This design was run with a modified .lib file in place of the original IHP SG13G2 PDK's. Gate delays, capacitances and power were changed (see the excerpt below), so these are not the results of the original IHP SG13G2. The PDK's .lef, .gds and wire RC files are unchanged.

--- src/rtl/subtractor_8bit_serial.sv ---
// subtractor_8bit_serial
//
// Bit-serial subtractor that computes inA - inB - inBorrow one bit per clock,
// LSB first, with a single full-subtractor cell. Operands sit in right-shifting
// registers, and each new difference bit enters at the top of the difference
// register. After WIDTH shift cycles the result and its flags are registered
// and presented with a valid/ready handshake.
//
// Ports:
//   clk          rising-edge clock
//   rst_n        asynchronous assert, synchronous release, active-low reset
//   inValid      upstream presents an operand set
//   outReady     block can accept operands (high only in IDLE)
//   inA, inB     minuend and subtrahend, WIDTH bits
//   inBorrow     borrow-in
//   outValid     result available (high only in DONE)
//   inReady      downstream accepts the result
//   outDiff      (inA - inB - inBorrow) mod 2^WIDTH
//   outBorrow    unsigned borrow-out
//   outZero      outDiff is zero
//   outOverflow  signed two's-complement overflow
//
// Results and flags persist after the output handshake. They change only when
// the next operation completes or when reset is applied.

module subtractor_8bit_serial #(
  parameter int WIDTH = 8
) (
  input  logic             clk,
  input  logic             rst_n,
  input  logic             inValid,
  output logic             outReady,
  input  logic [WIDTH-1:0] inA,
  input  logic [WIDTH-1:0] inB,
  input  logic             inBorrow,
  output logic             outValid,
  input  logic             inReady,
  output logic [WIDTH-1:0] outDiff,
  output logic             outBorrow,
  output logic             outZero,
  output logic             outOverflow
);

  localparam int CNT_W = $clog2(WIDTH);
  localparam logic [CNT_W-1:0] LAST_BIT = CNT_W'(WIDTH - 1);

  typedef enum logic [1:0] {
    ST_IDLE,
    ST_SHIFT,
    ST_DONE
  } state_t;

  state_t r_state;
  state_t w_nextState;

  // Operand shift registers. Bit 0 is always the bit that is processed next.
  logic [WIDTH-1:0] r_a;
  logic [WIDTH-1:0] r_b;

  // Holds only the upper WIDTH-1 bits of the partial difference. The bit
  // produced in the current cycle completes the full WIDTH-bit word, so the
  // finished result needs no extra shift.
  logic [WIDTH-2:0] r_diff;

  logic             r_br;
  logic [CNT_W-1:0] r_cnt;

  // The shift registers destroy the operand MSBs, so the overflow rule uses
  // copies latched on the accept edge.
  logic             r_aMsb;
  logic             r_bMsb;

  logic [WIDTH-1:0] r_outDiff;
  logic             r_outBorrow;
  logic             r_outZero;
  logic             r_outOverflow;

  logic             w_accept;
  logic             w_lastBit;
  logic             w_d;
  logic             w_brNext;
  logic [WIDTH-1:0] w_finalDiff;

  // Single full-subtractor cell working on the current LSBs.
  assign w_d         = r_a[0] ^ r_b[0] ^ r_br;
  assign w_brNext    = (~r_a[0] & r_b[0]) | (~(r_a[0] ^ r_b[0]) & r_br);
  assign w_finalDiff = {w_d, r_diff};

  assign w_accept  = inValid && (r_state == ST_IDLE);
  assign w_lastBit = (r_state == ST_SHIFT) && (r_cnt == LAST_BIT);

  // State register. Reset parks the FSM in IDLE, so outReady is high
  // throughout reset.
  always_ff @(posedge clk or negedge rst_n) begin
    if (!rst_n) begin
      r_state <= ST_IDLE;
    end else begin
      r_state <= w_nextState;
    end
  end

  // Next-state logic and handshake outputs. Both handshake outputs are pure
  // state decodes, so they cannot glitch on input activity.
  always_comb begin
    w_nextState = r_state;
    outReady    = 1'b0;
    outValid    = 1'b0;
    case (r_state)
      ST_IDLE: begin
        outReady = 1'b1;
        if (inValid) begin
          w_nextState = ST_SHIFT;
        end
      end
      ST_SHIFT: begin
        if (r_cnt == LAST_BIT) begin
          w_nextState = ST_DONE;
        end
      end
      ST_DONE: begin
        outValid = 1'b1;
        if (inReady) begin
          w_nextState = ST_IDLE;
        end
      end
      default: begin
        w_nextState = ST_IDLE;
      end
    endcase
  end

  // Datapath. The accept edge loads the operands. Each SHIFT edge consumes one
  // bit. The final SHIFT edge also registers the result and flags, so they
  // become visible exactly when the FSM enters DONE.
  always_ff @(posedge clk or negedge rst_n) begin
    if (!rst_n) begin
      r_a           <= '0;
      r_b           <= '0;
      r_diff        <= '0;
      r_br          <= 1'b0;
      r_cnt         <= '0;
      r_aMsb        <= 1'b0;
      r_bMsb        <= 1'b0;
      r_outDiff     <= '0;
      r_outBorrow   <= 1'b0;
      r_outZero     <= 1'b0;
      r_outOverflow <= 1'b0;
    end else if (w_accept) begin
      r_a    <= inA;
      r_b    <= inB;
      r_br   <= inBorrow;
      r_aMsb <= inA[WIDTH-1];
      r_bMsb <= inB[WIDTH-1];
      r_cnt  <= '0;
      r_diff <= '0;
    end else if (r_state == ST_SHIFT) begin
      r_a    <= r_a >> 1;
      r_b    <= r_b >> 1;
      r_br   <= w_brNext;
      r_diff <= w_finalDiff[WIDTH-1:1];
      r_cnt  <= r_cnt + CNT_W'(1);
      if (w_lastBit) begin
        r_outDiff     <= w_finalDiff;
        r_outBorrow   <= w_brNext;
        r_outZero     <= (w_finalDiff == '0);
        r_outOverflow <= (r_aMsb != r_bMsb) && (w_finalDiff[WIDTH-1] != r_aMsb);
      end
    end
  end

  assign outDiff     = r_outDiff;
  assign outBorrow   = r_outBorrow;
  assign outZero     = r_outZero;
  assign outOverflow = r_outOverflow;

endmodule

--- config.mk ---
export PLATFORM = ihp-sg13g2
export DESIGN_NAME = subtractor_8bit_serial
export DESIGN_NICKNAME = d
export VERILOG_FILES = /design/src/rtl/subtractor_8bit_serial.sv
export SDC_FILE = /design/constraint.sdc
export NUM_CORES = 1
export LEC_CHECK = 0
export ABC_AREA = 1
export CAP_MARGIN = 20
export CORE_MARGIN = 18
export CORE_UTILIZATION = 55
export CTS_CLUSTER_SIZE = 8
export DETAILED_ROUTE_END_ITERATION = 16
export DONT_BUFFER_PORTS = 1
export LIB_FILES = /design/modified/sg13g2_stdcell_typ_1p20V_25C.lib
export PLACE_DENSITY = 0.74
export SLEW_MARGIN = 20
export SYNTH_ARGS = -nofsm -noshare
export SYNTH_HDL_FRONTEND = slang
export SYNTH_SLANG_ARGS = --single-unit
--- constraint.sdc ---
create_clock -name clk -period 2.1 [get_ports clk]
set_input_delay 0.42 -clock clk [delete_from_list [all_inputs] [get_ports clk]]
set_output_delay 0.42 -clock clk [all_outputs]
set_load 0.01 [all_outputs]
--- ihp-sg13g2_excerpts/config.mk ---
# Some lines of ihp-sg13g2/config.mk
# The design's config.mk overrides what is set with ?=.
export DONT_USE_CELLS += \
sg13g2_lgcp_1 \
sg13g2_sighold \
sg13g2_slgcp_1 \
sg13g2_dfrbp_2
export IO_PLACER_V ?= Metal2
export IO_PLACER_H ?= Metal3
export MIN_ROUTING_LAYER    ?= Metal2
export MAX_ROUTING_LAYER    ?= Metal5
--- ihp-sg13g2_excerpts/tech.lef ---
# Some lines of ihp-sg13g2/lef/sg13g2_tech.lef
LAYER Metal2
  TYPE ROUTING ;
  DIRECTION VERTICAL ;
  PITCH 0.48 ;
  WIDTH 0.20 ;
END Metal2
LAYER Metal3
  TYPE ROUTING ;
  DIRECTION HORIZONTAL ;
  PITCH 0.42 ;
  WIDTH 0.20 ;
END Metal3
LAYER Metal4
  TYPE ROUTING ;
  DIRECTION VERTICAL ;
  PITCH 0.48 ;
  WIDTH 0.20 ;
END Metal4
LAYER Metal5
  TYPE ROUTING ;
  DIRECTION HORIZONTAL ;
  PITCH 0.42 ;
  WIDTH 0.20 ;
END Metal5
# Some lines of ihp-sg13g2/lef/sg13g2_stdcell.lef
SITE CoreSite
  CLASS CORE ;
  SIZE 0.48 BY 3.78 ;
END CoreSite
--- ihp-sg13g2_excerpts/setRC.tcl ---
# Some lines of ihp-sg13g2/setRC.tcl
# kohm/um and pF/um, for estimates until the routed wires are extracted.
set_layer_rc -layer Metal2 -resistance 2.53519E-03 -capacitance 1.69121E-04
set_layer_rc -layer Metal3 -resistance 1.54329E-03 -capacitance 1.82832E-04
set_layer_rc -layer Metal4 -resistance 6.31424E-04 -capacitance 1.66454E-04
set_layer_rc -layer Metal5 -resistance 6.84051E-04 -capacitance 8.57431E-05
set_wire_rc -signal -resistance 2.07259E-03 -capacitance 1.73072E-04
set_wire_rc -clock -resistance 2.48603E-03 -capacitance 1.44812E-04
--- ihp-sg13g2_excerpts/modified/cells.lib ---
/* modified .lib (not the original values) */
/* An excerpt, not the whole library; the values are the modified ones that the flow read. Cells:
   for some kinds of gate, the type with the most total area after synthesis of run 1. Some cells of
   the worst setup path after synthesis of run 1 are included. Delay tables are given for some arcs
   of that path, cut to the rows and columns near its slews and loads. Where several tables fit an
   arc's edges, the slowest sets its delay; tables that set no delay on this path are left out.
   Further tables are examples, with their first few index points only. Everything else is left out.
   */
/* /design/modified/sg13g2_stdcell_typ_1p20V_25C.lib (modified) */
library (sg13g2_stdcell_typ_1p20V_25C) {
  delay_model : table_lookup;
  capacitive_load_unit (1,pf);
  leakage_power_unit : "1pW";
  time_unit : "1ns";
  voltage_unit : "1V";
  nom_voltage : 1.2;
  power_lut_template (POWER_7x7ds1) {
    variable_1 : input_transition_time;
    variable_2 : total_output_net_capacitance;
  }
  lu_table_template (TIMING_DELAY_7x7ds1) {
    variable_1 : input_net_transition;
    variable_2 : total_output_net_capacitance;
  }
  power_lut_template (passive_POWER_7x1ds1) {
    variable_1 : input_transition_time;
  }
  cell (sg13g2_a22oi_1) {
    area : 10.8486;
    cell_leakage_power : 134.699;
    pin (Y) {
      direction : "output";
      function : "!((A1*A2)+(B1*B2))";
      timing () {
        related_pin : "B2";
        timing_sense : negative_unate;
        timing_type : combinational;
        when : "(A1 * !A2)";
        cell_fall (TIMING_DELAY_7x7ds1) {
          index_1 ("0.0966, 0.174, 0.3294");
          index_2 ("0.001, 0.0234");
          values ( \
            "0.0574563, 0.163602", \
            "0.0712116, 0.198266", \
            "0.0898385, 0.252531" \
          );
        }
      }
      internal_power () {
        related_pin : "B2";
        rise_power (POWER_7x7ds1) {
          index_1 ("0.0186, 0.0966");
          index_2 ("0.001, 0.0234");
          values ( \
            "0.00414095, 0.00453197", \
            "0.00371719, 0.00417013" \
          );
        }
      }
    }
    pin (A1) {
      direction : "input";
      capacitance : 0.00282429;
    }
    pin (A2) {
      direction : "input";
      capacitance : 0.00281708;
    }
    pin (B1) {
      direction : "input";
      capacitance : 0.00276446;
    }
    pin (B2) {
      direction : "input";
      capacitance : 0.002744;
    }
  }
  cell (sg13g2_buf_1) {
    area : 7.2576;
    cell_leakage_power : 144.515;
    pin (X) {
      direction : "output";
      function : "A";
      timing () {
        related_pin : "A";
        timing_sense : positive_unate;
        timing_type : combinational;
        cell_rise (TIMING_DELAY_7x7ds1) {
          index_1 ("0.0186, 0.0966, 0.174");
          index_2 ("0.0234, 0.039, 0.0648");
          values ( \
            "0.103784, 0.143002, 0.207737", \
            "0.134305, 0.173588, 0.238221", \
            "0.153701, 0.192909, 0.257651" \
          );
        }
      }
    }
    pin (A) {
      direction : "input";
      capacitance : 0.00215022;
    }
  }
  cell (sg13g2_dfrbpq_1) {
    area : 48.9888;
    cell_leakage_power : 408.413;
    pin (Q) {
      direction : "output";
      function : "IQ";
      timing () {
        related_pin : "CLK";
        timing_sense : non_unate;
        timing_type : rising_edge;
        cell_rise (TIMING_DELAY_7x7ds1) {
          index_1 ("0.0186, 0.0966");
          index_2 ("0.001, 0.0234, 0.039");
          values ( \
            "0.237594, 0.336765, 0.402605", \
            "0.294702, 0.394747, 0.460764" \
          );
        }
      }
    }
    pin (CLK) {
      direction : "input";
      capacitance : 0.00252041;
      internal_power () {
        rise_power (passive_POWER_7x1ds1) {
          index_1 ("0.0186, 0.0966");
          values ( \
            "0.0130352, 0.0125794" \
          );
        }
      }
    }
    pin (D) {
      direction : "input";
      capacitance : 0.00129185;
    }
    pin (RESET_B) {
      direction : "input";
      capacitance : 0.00462886;
    }
    ff (IQ,IQN) {
      clear : "RESET_B'";
      clocked_on : "CLK";
      next_state : "D";
    }
  }
  cell (sg13g2_inv_1) {
    area : 5.4432;
    cell_leakage_power : 52.2927;
    pin (Y) {
      direction : "output";
      function : "!(A)";
      timing () {
        related_pin : "A";
        timing_sense : negative_unate;
        timing_type : combinational;
        cell_fall (TIMING_DELAY_7x7ds1) {
          index_1 ("0.0186, 0.0966");
          index_2 ("0.001, 0.0234");
          values ( \
            "0.0316152, 0.114716", \
            "0.0630979, 0.187382" \
          );
        }
      }
      internal_power () {
        related_pin : "A";
        rise_power (POWER_7x7ds1) {
          index_1 ("0.0186, 0.0966");
          index_2 ("0.001, 0.0234");
          values ( \
            "0.00160947, 0.00206968", \
            "0.001609, 0.0018135" \
          );
        }
      }
    }
    pin (A) {
      direction : "input";
      capacitance : 0.00249468;
    }
  }
  cell (sg13g2_nand2_1) {
    area : 7.2576;
    cell_leakage_power : 75.5584;
    pin (Y) {
      direction : "output";
      function : "!(A*B)";
      timing () {
        related_pin : "A";
        timing_sense : negative_unate;
        timing_type : combinational;
        cell_rise (TIMING_DELAY_7x7ds1) {
          index_1 ("0.0186, 0.0966");
          index_2 ("0.001, 0.0234, 0.039");
          values ( \
            "0.0361216, 0.138108, 0.206853", \
            "0.0694919, 0.205926, 0.277123" \
          );
        }
      }
    }
    pin (A) {
      direction : "input";
      capacitance : 0.00227988;
    }
    pin (B) {
      direction : "input";
      capacitance : 0.00235271;
    }
  }
  cell (sg13g2_nor2_1) {
    area : 7.2576;
    cell_leakage_power : 65.5096;
    pin (Y) {
      direction : "output";
      function : "!(A+B)";
    }
    pin (A) {
      direction : "input";
      capacitance : 0.00291905;
    }
    pin (B) {
      direction : "input";
      capacitance : 0.0028023;
    }
  }
  cell (sg13g2_nor3_2) {
    area : 16.3296;
    pin (Y) {
      direction : "output";
      function : "!(A+B+C)";
      timing () {
        related_pin : "C";
        timing_sense : negative_unate;
        timing_type : combinational;
        cell_rise (TIMING_DELAY_7x7ds1) {
          index_1 ("0.0186, 0.0966");
          index_2 ("0.001, 0.0468, 0.078");
          values ( \
            "0.0402792, 0.220568, 0.33996", \
            "0.0604888, 0.24607, 0.366086" \
          );
        }
      }
    }
    pin (A) {
      direction : "input";
      capacitance : 0.0055293;
    }
    pin (B) {
      direction : "input";
      capacitance : 0.00552173;
    }
    pin (C) {
      direction : "input";
      capacitance : 0.00534898;
    }
  }
  cell (sg13g2_o21ai_1) {
    area : 9.072;
    cell_leakage_power : 86.1152;
    pin (Y) {
      direction : "output";
      function : "!((A1+A2)*B1)";
      timing () {
        related_pin : "B1";
        timing_sense : negative_unate;
        timing_type : combinational;
        when : "(!A1 * A2)";
        cell_rise (TIMING_DELAY_7x7ds1) {
          index_1 ("0.0186, 0.0966, 0.174");
          index_2 ("0.001, 0.0234");
          values ( \
            "0.0272598, 0.108018", \
            "0.0519917, 0.153146", \
            "0.0650128, 0.190788" \
          );
        }
      }
    }
    pin (A1) {
      direction : "input";
      capacitance : 0.00394471;
    }
    pin (A2) {
      direction : "input";
      capacitance : 0.0039085;
    }
    pin (B1) {
      direction : "input";
      capacitance : 0.00375527;
    }
  }
  cell (sg13g2_xnor2_1) {
    area : 14.5152;
    cell_leakage_power : 194.767;
    pin (Y) {
      direction : "output";
      function : "!(A^B)";
      timing () {
        related_pin : "A";
        timing_sense : non_unate;
        timing_type : combinational;
        cell_rise (TIMING_DELAY_7x7ds1) {
          index_1 ("0.0186, 0.0966, 0.174");
          index_2 ("0.001, 0.0234, 0.039");
          values ( \
            "0.0473246, 0.162181, 0.240422", \
            "0.0712859, 0.190167, 0.268725", \
            "0.0861711, 0.214339, 0.293575" \
          );
        }
      }
    }
    pin (A) {
      direction : "input";
      capacitance : 0.00607153;
    }
    pin (B) {
      direction : "input";
      capacitance : 0.00549537;
    }
  }
}
Results with the modified .lib:
; Cells and area after synthesis of run 1, for the excerpt's cell types
[synth_cells_by_type]
columns = cell, n, area_um2
row1 = dfrbpq_1, 42, 2057.5
row2 = inv_1, 47, 255.8
row3 = a22oi_1, 19, 206.1
row4 = nor2_1, 20, 145.2
row5 = o21ai_1, 11, 99.8
row6 = buf_1, 4, 29.0
row7 = xnor2_1, 2, 29.0
row8 = nand2_1, 3, 21.8
row9 = nor3_2, 1, 16.3
row10 = other types (11), 50, 508.0
row11 = all cells, 199, 3368.6

; Cell delays on the worst setup path before layout of run 1
; Ideal clock, no wire load.
[synth_path_start]
kind = input to register
input_arrival_ns = 0.4200
[synth_path_arcs]
columns = cell, arc, edges, input_slew_ns, load_pF, cell_delay_ns
row1 = inv_1, A to Y, rise to fall, 0.0000, 0.0105, 0.0553
row2 = nor3_2, C to Y, fall to rise, 0.0548, 0.0235, 0.1394
row3 = buf_1, A to X, rise to rise, 0.1614, 0.0281, 0.1623
row4 = a22oi_1, B2 to Y, rise to fall, 0.1110, 0.0036, 0.0730
row5 = o21ai_1, B1 to Y, fall to rise, 0.0626, 0.0013, 0.0424
[synth_path_end]
arrival_time_ns = 0.8923
required_time_ns = 1.9014
setup_slack_ns = 1.0091

Results with the modified .lib:
==> metrics.txt, run 1 <==
WP data arrival=1.51 ns; switch share=22.6%; Metal3 WL=2170 um; Final WS setup=0.589 ns; CP Launch Type=flop; Slowest Stage Delay on Critical Path=0.43 ns; Critical Path RT=2.10 ns; CTS Buffer Depth=2; Leak=0.188 uW; post-synthesis sequential area ratio=61.1%; Rel. slew slack=83.7%; Metal4 WL post-DR=78 um; Worst-path clk slew=0.04 ns; Avg Vias per Cell=5.95; synthesized cell area=3370 sq um; Worst-Margin Slew=0.408 ns; outcome=completed; Hold WS=0.371 ns; setup TNS=0 ns; Synth top cells by count=inv_1, dfrbpq_1, nor2_1; worst path bufs/invs=2; GPL Wtd Cong=0.509; Clock power frac=10.4%; largest cells by area after synthesis=dfrbpq_1, inv_1, a22oi_1, a21oi_1, nor2_1; Post-CTS Hold Fix Bufs=0; 1st-iter DRT viols=82; port buffer count=0; Syn-to-layout area delta=5.01%; CTS H-tree lvls=3; Worst Path Max Fanout=8; Comb pwr share=21.4%; leading area contributor after synthesis=dfrbpq_1; share of post-route cells with drive strength above 1=7.37%; initial core utilization=57.3%; ys flop type=dfrbpq_1; Routed Antenna Nets=0; sequential power share=68.1%; skew final=0.00282 ns; clk root buf=buf_4; first-pass GRT wire length=8170 um; Die Footprint=13100 sq um; WL Metal2=2910 um; grt ovf=0; chip height=114 um; vias in the first global route=1317; # IOs=34; fin crit period=1.51 ns; top-area cell type share of the netlist area=61.1%; Post-CTS Setup Inserts=0; count leader, synth=inv_1; Crit Path Category=reg -> reg; crit path cell chain=inv_1 > nor3_1 > nand2_1 > buf_1 > a21oi_1; Setup crit end kind=flop; DRC violations left=0; Avg WL per Cell=23.8 um; cell family contributing the most delay on the critical path=simple AND/OR/NAND/NOR gates; CTS Buf Count=9; Synth Register Bits=42; max-fanout violation count=0; Setup Slack @ Placement=0.616 ns; Hold Violations, Final=0; Max Freq=662 MHz; RSZ-0062 raised after global routing=no; Post-Syn Nets=220; count of cells resized by post-cts repair=0; final period utilization=71.9%; # nets final=234; synthesis warning total=1; diode count=0; Routed WL=5160 um; clock latency on the worst-skew pair=0.19 ns; Worst Hold Class=in -> async; Core Area=5880 sq um; Finished Core Util=60.2%; reg-to-reg critical path endpoint=outDiff[3]$_DFFE_PN0P_; Net Sw Power=662 uW; Final Slew Violations=0; worst reg-to-reg setup slack=0.59 ns; Site Rows=20; Die W=114 um; total power=2930 uW; Cell variety after synth=20; peak supply drop=5.56 mV; crit path max-delay cell type=nand2_1; internal power=2270 uW; R2R Path Start=r_cnt[1]$_DFFE_PN0P_; Power Dens Cells=829 nW/um^2; hpwl dp=3890 um; worst reg2reg path depth=5; GRT Util Overall=5.84%; syn_area_per_cell=16.9 sq um; cell count after synthesis=199; routed via count=1291; maxcap violations=0; tap cells=0; largest net degree at the start of global routing=43; CTS tree=done; final setup vio count=0; clock sink count=42; antenna violations before repair=0; Pre-antenna DRT Iters=4
[worst reg2reg max path: cells and delay by family, from the launching register on]
kind	cells	stage delay, ns
flip-flops	1	0.33
buffers and inverters	2	0.30
AO/OA/AOI/OAI	1	0.10
AND/OR/NAND/NOR	2	0.59
[worst max-delay path by stage]
stage / depth (start not counted) / endpoint / slack, ns / startpoint
after global placement: 6 / outDiff[6]$_DFFE_PN0P_ / 0.68 / r_cnt[0]$_DFFE_PN0P_
after detailed placement: 5 / outDiff[3]$_DFFE_PN0P_ / 0.62 / r_cnt[1]$_DFFE_PN0P_
after floorplan: 5 / r_a[1]$_DFFE_PN0P_ / 1.01 / inValid
final: 5 / outDiff[3]$_DFFE_PN0P_ / 0.59 / r_cnt[1]$_DFFE_PN0P_
after global routing: 6 / outDiff[3]$_DFFE_PN0P_ / 0.47 / r_cnt[0]$_DFFE_PN0P_
after CTS: 5 / outDiff[3]$_DFFE_PN0P_ / 0.59 / r_cnt[0]$_DFFE_PN0P_
[registers in the layout, summed over array words and instances, names as in the netlist]
register	count
r_state	2
r_diff	7
r_bMsb	1
outBorrow	1
outZero	1
r_br	1
outOverflow	1
r_cnt	3
r_b	8
r_aMsb	1
outDiff	8
r_a	8
[power by group through the flow]
stage / Sequential (uW) / Combinational (uW) / Clock, uW
finish: 2000 / 628 / 306
detailed placement: 2020 / 631 / 0
global route: 2030 / 721 / 342
global placement: 2000 / 602 / 0
CTS: 2010 / 634 / 316
floorplan: 1960 / 520 / 0
[layer usage]
metal | share of wire [%] | global-route usage (%) | up-vias
Metal5 | 0 | 0 | -
Metal4 | 1.5 | 0.149 | 0
Metal1 | - | - | 707
Metal3 | 42 | 8.62 | 20
Metal2 | 56 | 15.4 | 564
[kinds of logic (layout without fill, tap and decap cells)]
family / count (synthesis) / after routing / synth area share (%)
buffers and inverters: 58 / 76 / 10.8
AO/OA/AOI/OAI: 53 / 53 / 16.1
flip-flops: 42 / 42 / 61.1
AND/OR/NAND/NOR: 42 / 42 / 10.3
XOR/XNOR: 4 / 4 / 1.72
[layout make-up]
class	count	area [sq um]
fillers	312	2340
flip-flops and latches	42	2060
multi-input cells	99	949
inverters	51	296
clock buffers	9	131
repair buffers	10	72.6
clock inverters	6	32.7
[stage by stage]
step                      std cells  area, sq um
final                           217         3540
after global routing            217         3540
after CTS                       217         3540
after detailed placement        202         3370
after global placement          202         3370
after floorplan                 199         3370
[cell usage in the layout (no fill, tap or decap), drive strengths merged]
| cell | n |
|---|---|
| buf | 19 |
| nor2b | 11 |
| dfrbpq | 42 |
| a221oi | 4 |
| nor3 | 7 |
| xor2 | 2 |
| inv | 57 |
| xnor2 | 2 |
| nor2 | 21 |
| a21oi | 19 |
| a22oi | 19 |
| o21ai | 11 |
| nand2 | 3 |
Note: power is estimated with default switching activity, not from simulation.
==> inputs of run 2 (changes only) <==
--- a/config.mk
+++ b/config.mk
@@ -5,7 +5,7 @@
 export SDC_FILE = /design/constraint.sdc
 export NUM_CORES = 1
 export LEC_CHECK = 0
-export ABC_AREA = 1
+export ABC_AREA = 0
 export CAP_MARGIN = 20
 export CORE_MARGIN = 18
 export CORE_UTILIZATION = 55
==> constraint.sdc (replaced) <==
create_clock -name clk -period 1.5 [get_ports clk]
set_input_delay 0.3 -clock clk [delete_from_list [all_inputs] [get_ports clk]]
set_output_delay 0.3 -clock clk [all_outputs]
set_load 0.01 [all_outputs]
Results with the modified .lib:
==> run 2 against run 1 <==
- sequential power is 41% higher
- combinational power rose by 37%
- routed wire length grew 0.41%
- hold slack worse by 0.13 ns
- sequential share of layout area grew 1.5 points
- first-iteration DRC count grew 20%
- critical path type unchanged
- global-route usage increased by 0.11 points
- critical path depth decreased by 1
- count of clock-buffer cells in the layout did not move
==> metrics.txt, run 2 <==
Post-Syn Nets=190 (-14%); clock latency on the worst-skew pair=0.20 ns (about the same); WHS Path Cells=2; Multi-input gate area=1090 sq um (+15%); diode count=0 (unchanged); Worst Hold End=r_aMsb$_DFFE_PN0P_; post-synthesis sequential area ratio=63.3% (+2.2 points); count leader, synth=nand2_1; share of post-route cells with drive strength above 1=5.79% (-1.6 points); setup TNS=0 ns (unchanged); ys flop type=dfrbpq_1; worst reg2reg path depth=4 (-1); Critical Path RT=1.52 ns (-0.58 ns); Core Area=5770 sq um (-1.9%); clock sink count=42 (unchanged); cell count after synthesis=169 (-15%); reg-to-reg critical path endpoint=outDiff[4]$_DFFE_PN0P_; CTS tree=done; synthesis warning total=1 (unchanged); final setup vio count=0 (unchanged); port buffer count=0 (unchanged); first-pass GRT wire length=8070 um (-1.2%); clk root buf=buf_4; tap cells=0 (unchanged); largest cells by area after synthesis=dfrbpq_1, nand2_1, a22oi_1, mux2_1, o21ai_1; 1st-iter DRT viols=98 (+20%); CP Launch Type=flop; # IOs=34 (unchanged); Worst-path clk slew=0.04 ns (about the same); Syn-to-layout area delta=6.08%; register area=2060 sq um (unchanged); commonest non-fill, non-tap cell in the layout=nand2_1; top-area cell type share of the netlist area=63.3% (+2.2 points); CTS Buf Count=9 (unchanged); RSZ-0062 raised after global routing=no; count of cells resized by post-cts repair=0 (unchanged); R2R Path Start=r_state[0]$_DFFE_PN0P_; Power Dens Cells=1190 nW/um^2 (+43%); final period utilization=86.7% (+15 points); GRT Util Overall=5.96% (+0.11 points); hpwl dp=3860 um (-0.68%); Worst Path Max Fanout=8 (unchanged); Die Footprint=12700 sq um (-2.4%); Avg WL per Cell=27.3 um (+15%); worst reg-to-reg setup slack=0.20 ns (-0.39 ns); maxcap violations=0 (unchanged); Max Freq=769 MHz (+16%); outcome=completed; Post-CTS Setup Inserts=0 (unchanged); total power=4100 uW (+40%); # nets final=207 (-12%); CTS Buffer Depth=2 (unchanged); grt ovf=0 (unchanged); CTS H-tree lvls=3 (unchanged); Worst-Margin Slew=0.248 ns (-0.161 ns); antenna violations before repair=0 (unchanged); largest net degree at the start of global routing=43 (unchanged); Site Rows=20 (unchanged); most frequent cells in the layout=nand2_1, dfrbpq_1, a22oi_1; Leak=0.191 uW (+1.5%); leading area contributor after synthesis=dfrbpq_1; WP data arrival=1.32 ns (-0.19 ns); Rel. slew slack=90.1% (+6.4 points); Setup crit end kind=flop; max-fanout violation count=0 (unchanged); HP Start=inA[7]; Routed WL=5180 um (+0.41%); Die W=113 um (-1.2%); syn_area_per_cell=19.2 sq um (+14%); vias in the first global route=1275 (-3.2%); Cell variety after synth=23 (+15%); peak supply drop=6.79 mV (+22%); Pre-antenna DRT Iters=4 (unchanged); GPL Wtd Cong=0.480 (-5.8%); synthesized cell area=3250 sq um (-3.4%); initial core utilization=56.4% (-0.93 points); Synth Register Bits=42 (unchanged); Synth top cells by count=nand2_1, dfrbpq_1, a22oi_1; routed via count=1258 (-2.6%); Crit Path Category=reg -> reg; Worst Hold Class=in -> reg; Final Slew Violations=0 (unchanged); Post-CTS Hold Fix Bufs=0 (unchanged); chip height=113 um (-1.2%); Routed Antenna Nets=0 (unchanged); fin crit period=1.30 ns (-0.210 ns); Avg Vias per Cell=6.62 (+11%); DRC violations left=0 (unchanged); FILL cells=293 (-6.1%); Hold Violations, Final=0 (unchanged); skew final=0.00301 ns (+0.000192 ns)
## run 2: cell types whose count changed after synthesis, sizes merged, moves of 6 or more
cell	before	now
a21oi	19	2
inv	51	5
mux2	0	9
nand2	3	46
nor2	21	5
nor2b	11	2
nor3	7	1
## run 2: cell type report
type	instances	area share [%]
multi-input cells	113	31.7
repair buffers	15	3.15
clock inverters	6	0.946
clock buffers	9	3.79
inverters	5	0.789
flip-flops and latches	42	59.6
## run 2: worst max-delay path by stage
| stage | startpoint | end | slack (ns) |
|---|---|---|---|
| 2_1_floorplan | r_cnt[0]$_DFFE_PN0P_ | outBorrow$_DFFE_PN0P_ | 0.37 |
| 3_3_place_gp | r_cnt[0]$_DFFE_PN0P_ | outDiff[4]$_DFFE_PN0P_ | 0.27 |
| 3_5_place_dp | r_state[1]$_DFFE_PN0P_ | outDiff[6]$_DFFE_PN0P_ | 0.20 |
| 4_1_cts | r_state[0]$_DFFE_PN0P_ | outDiff[4]$_DFFE_PN0P_ | 0.20 |
| 5_1_grt | r_cnt[1]$_DFFE_PN0P_ | outDiff[4]$_DFFE_PN0P_ | 0.11 |
| 6_report | r_state[0]$_DFFE_PN0P_ | outDiff[4]$_DFFE_PN0P_ | 0.20 |
## run 2: stage by stage
step           std cells  hold WS (ns)  utilization [%]  setup WS [ns]  area, sq um
2_1_floorplan        169         0.396                -          0.373         3250
3_3_place_gp         175         0.412             57.0          0.266         3290
3_5_place_dp         175         0.444             57.0          0.204         3290
4_1_cts              190         0.239             59.8          0.201         3450
5_1_grt              190         0.228             59.8          0.109         3450
6_report             190         0.242             59.8          0.199         3450
## run 2: kinds of logic after synthesis
family / Yosys count / share of synthesized area, %
AOI/OAI and AO/OA: 34 / 10.8
xor gates and xnor gates: 4 / 1.79
buffers and inverters: 14 / 3.12
DFF: 42 / 63.3
muxes: 9 / 5.02
and+or+nand+nor: 66 / 16.0
## run 2: power by group
group | switching (uW) | internal, uW
sequential | 223 | 2590
clock | 230 | 198
combinational | 422 | 436
total | 876 | 3220
## run 2: critical path, cell delays in order (launching register included)
cell      delay (ns)
dfrbpq_1        0.31
nand2b_1        0.23
nor2_2          0.17
buf_1           0.21
mux2_1          0.21
## run 2: metal layers
metal	track usage (%)	wire (um)	up-vias
Metal1	-	-	651
Metal3	9.35	2230	23
Metal2	15.2	2840	584
Metal4	0	105	0
Metal5	0	0	-
==> inputs of run 3 (changes only) <==
--- a/config.mk
+++ b/config.mk
@@ -14,6 +14,7 @@
 export DONT_BUFFER_PORTS = 1
 export LIB_FILES = /design/modified/sg13g2_stdcell_typ_1p20V_25C.lib
 export PLACE_DENSITY = 0.74
+export SETUP_SLACK_MARGIN = 0.5
 export SLEW_MARGIN = 20
 export SYNTH_ARGS = -nofsm -noshare
 export SYNTH_HDL_FRONTEND = slang
Results with the modified .lib:
==> run 3 against run 2 <==
- count of clock-buffer cells in the layout is 1 higher
- combinational power increased by 40%
- register-to-register slack better by 0.15 ns
- die area stayed put
- final cell count increased by 16%
==> metrics.txt, run 3 (synthesis results as in run 2) <==
outcome=completed; cell family contributing the most delay on the critical path=simple AND/OR/NAND/NOR gates; Metal3 Resource Use GR=9.24% (-0.12 points); crit path cell chain=nand2b_1 > buf_1 > buf_8 > buf_1 > o21ai_1 > nand3_1; FILL cells=263 (-10%); commonest non-fill, non-tap cell in the layout=nand2_1; hpwl dp=3790 um (-1.8%); GPL Wtd Cong=0.479 (-0.13%); HP Start=inB[7]; peak supply drop=22.1 mV (+230%); # IOs=34 (unchanged); 1st-iter DRT viols=92 (-6.1%); Setup crit end kind=flop; Rel. slew slack=93.1% (+2.9 points); Crit Path Category=reg -> reg; GRT Max-Usage Layer=Metal2; Multi-input gate area=1130 sq um (+3.5%); Hold WS=0.225 ns (-0.0177 ns); final period utilization=76.8% (-10 points); diode count=0 (unchanged); Core Area=5770 sq um (unchanged); Metal2 usage=17.4% (+2.2 points); CP Launch Type=flop; Site Rows=20 (unchanged); most frequent cells in the layout=nand2_1, dfrbpq_1, buf_1; worst path bufs/invs=3 (+2); port buffer count=0 (unchanged); register area=2070 sq um (+0.53%); Die Footprint=12700 sq um (unchanged); Leak=0.168 uW (-12%); final setup vio count=0 (unchanged); Worst-Margin Slew=0.174 ns (-0.0736 ns); setup TNS=0 ns (unchanged); R2R Path Start=r_state[1]$_DFFE_PN0P_; most used cell, CP=buf_1; WHS Path Cells=2 (unchanged); reg-to-reg critical path endpoint=outOverflow$_DFFE_PN0P_; max-fanout violation count=0 (unchanged); total power=4480 uW (+9.2%); vias in the first global route=1353 (+6.1%); Finished Core Util=68.2% (+8.4 points); CTS Buffer Depth=2 (unchanged); Post-CTS Hold Fix Bufs=0 (unchanged); Worst-path clk slew=0.04 ns (about the same); Worst Hold End=r_bMsb$_DFFE_PN0P_; routed via count=1356 (+7.8%); largest net degree at the start of global routing=43 (unchanged); worst reg-to-reg setup slack=0.35 ns (+0.15 ns); antenna violations before repair=0 (unchanged); grt ovf=0 (unchanged); Avg WL per Cell=25.3 um (-7.3%); clock latency on the worst-skew pair=0.20 ns (about the same); Hold Violations, Final=0 (unchanged); CTS H-tree lvls=3 (unchanged); worst reg2reg path depth=6 (+2); crit path max-delay cell type=dfrbpq_2; Power Dens Cells=1140 nW/um^2 (-4.3%); Crit. path cell count=6 (+2); Final Slew Violations=0 (unchanged); initial core utilization=56.4% (unchanged); Slowest Stage Delay on Critical Path=0.29 ns (-0.02 ns); GR Util Metal4=0.610% (+0.61 points); first-pass GRT wire length=8730 um (+8.2%); Routed Antenna Nets=0 (unchanged); Routed WL=5560 um (+7.4%); CTS Buf Count=9 (unchanged); skew final=0.00388 ns (+0.000864 ns); share of post-route cells with drive strength above 1=22.3% (+16 points); Avg Vias per Cell=6.16 (-6.9%); fin crit period=1.15 ns (-0.150 ns); chip height=113 um (unchanged); Die W=113 um (unchanged); Worst Hold Class=in -> reg; Syn-to-layout area delta=21.0%; RSZ-0062 raised after global routing=yes; Max Freq=868 MHz (+13%); GRT Util Overall=6.53% (+0.58 points); DP Area=3290 sq um (unchanged); WP data arrival=1.14 ns (-0.18 ns); DRC violations left=0 (unchanged); Post-Layout Inst Area=3940 sq um (+14%); Critical Path RT=1.49 ns (-0.03 ns); clk root buf=buf_4; CTS tree=done; clock sink count=42 (unchanged); maxcap violations=0 (unchanged); # nets final=236 (+14%); Worst Path Max Fanout=4 (-4); Pre-antenna DRT Iters=4 (unchanged); tap cells=0 (unchanged)
-- run 3: cell count changes in the layout (fill, tap and decap cells not counted), moves of 2 or more --
| cell | delta |
|---|---|
| buf_2 | +10 |
| buf_8 | +10 |
| buf_1 | +9 |
| nand2_1 | -7 |
| nand2_2 | +7 |
| dfrbpq_1 | -6 |
| dfrbpq_2 | +6 |
| nor2_1 | -2 |
| nor2_2 | +2 |
-- run 3: worst max-delay path by stage --
stage / start / to / slack [ns]
floorplan: r_cnt[1]$_DFFE_PN0P_ / outOverflow$_DFFE_PN0P_ / 0.43
global route: r_state[1]$_DFFE_PN0P_ / outOverflow$_DFFE_PN0P_ / 0.27
CTS: r_state[1]$_DFFE_PN0P_ / outOverflow$_DFFE_PN0P_ / 0.38
finish: r_state[1]$_DFFE_PN0P_ / outOverflow$_DFFE_PN0P_ / 0.35
global placement: r_cnt[2]$_DFFE_PN0P_ / outDiff[6]$_DFFE_PN0P_ / 0.23
detailed placement: r_cnt[1]$_DFFE_PN0P_ / outDiff[6]$_DFFE_PN0P_ / 0.17
-- run 3: power by group --
part / switching, uW / internal [uW] / total [uW]
Sequential: 231 / 2610 / 2840
Clock: 231 / 204 / 435
Combinational: 516 / 688 / 1200
Total: 979 / 3500 / 4480
-- run 3: per-layer routing --
layer | vias up | wire (um)
Metal5 | - | 29
Metal3 | 38 | 2220
Metal1 | 715 | -
Metal4 | 2 | 287
Metal2 | 601 | 3020
-- run 3: what timing repair did --
item / CTS / global route
gates cloned: 0 / 0
setup buffers: 22 / 8
endpoints found under the hold margin: 0 / 0
pin swaps: 15 / 11
endpoints found under the setup margin: 43 / 43
resized for setup: 28 / 17
-- run 3: layout make-up --
type	instances	share of cell area, %
flip-flops and latches	42	52.5
multi-input cells	113	28.8
repair buffers	44	13.7
clock buffers	10	3.50
clock inverters	6	0.829
inverters	5	0.691
-- run 3: per-stage QoR --
stage,worst slack [ns],std cells
final,0.349,220
after global routing,0.274,220
after CTS,0.376,212
after detailed placement,0.171,174
after global placement,0.233,174
after floorplan,0.430,169
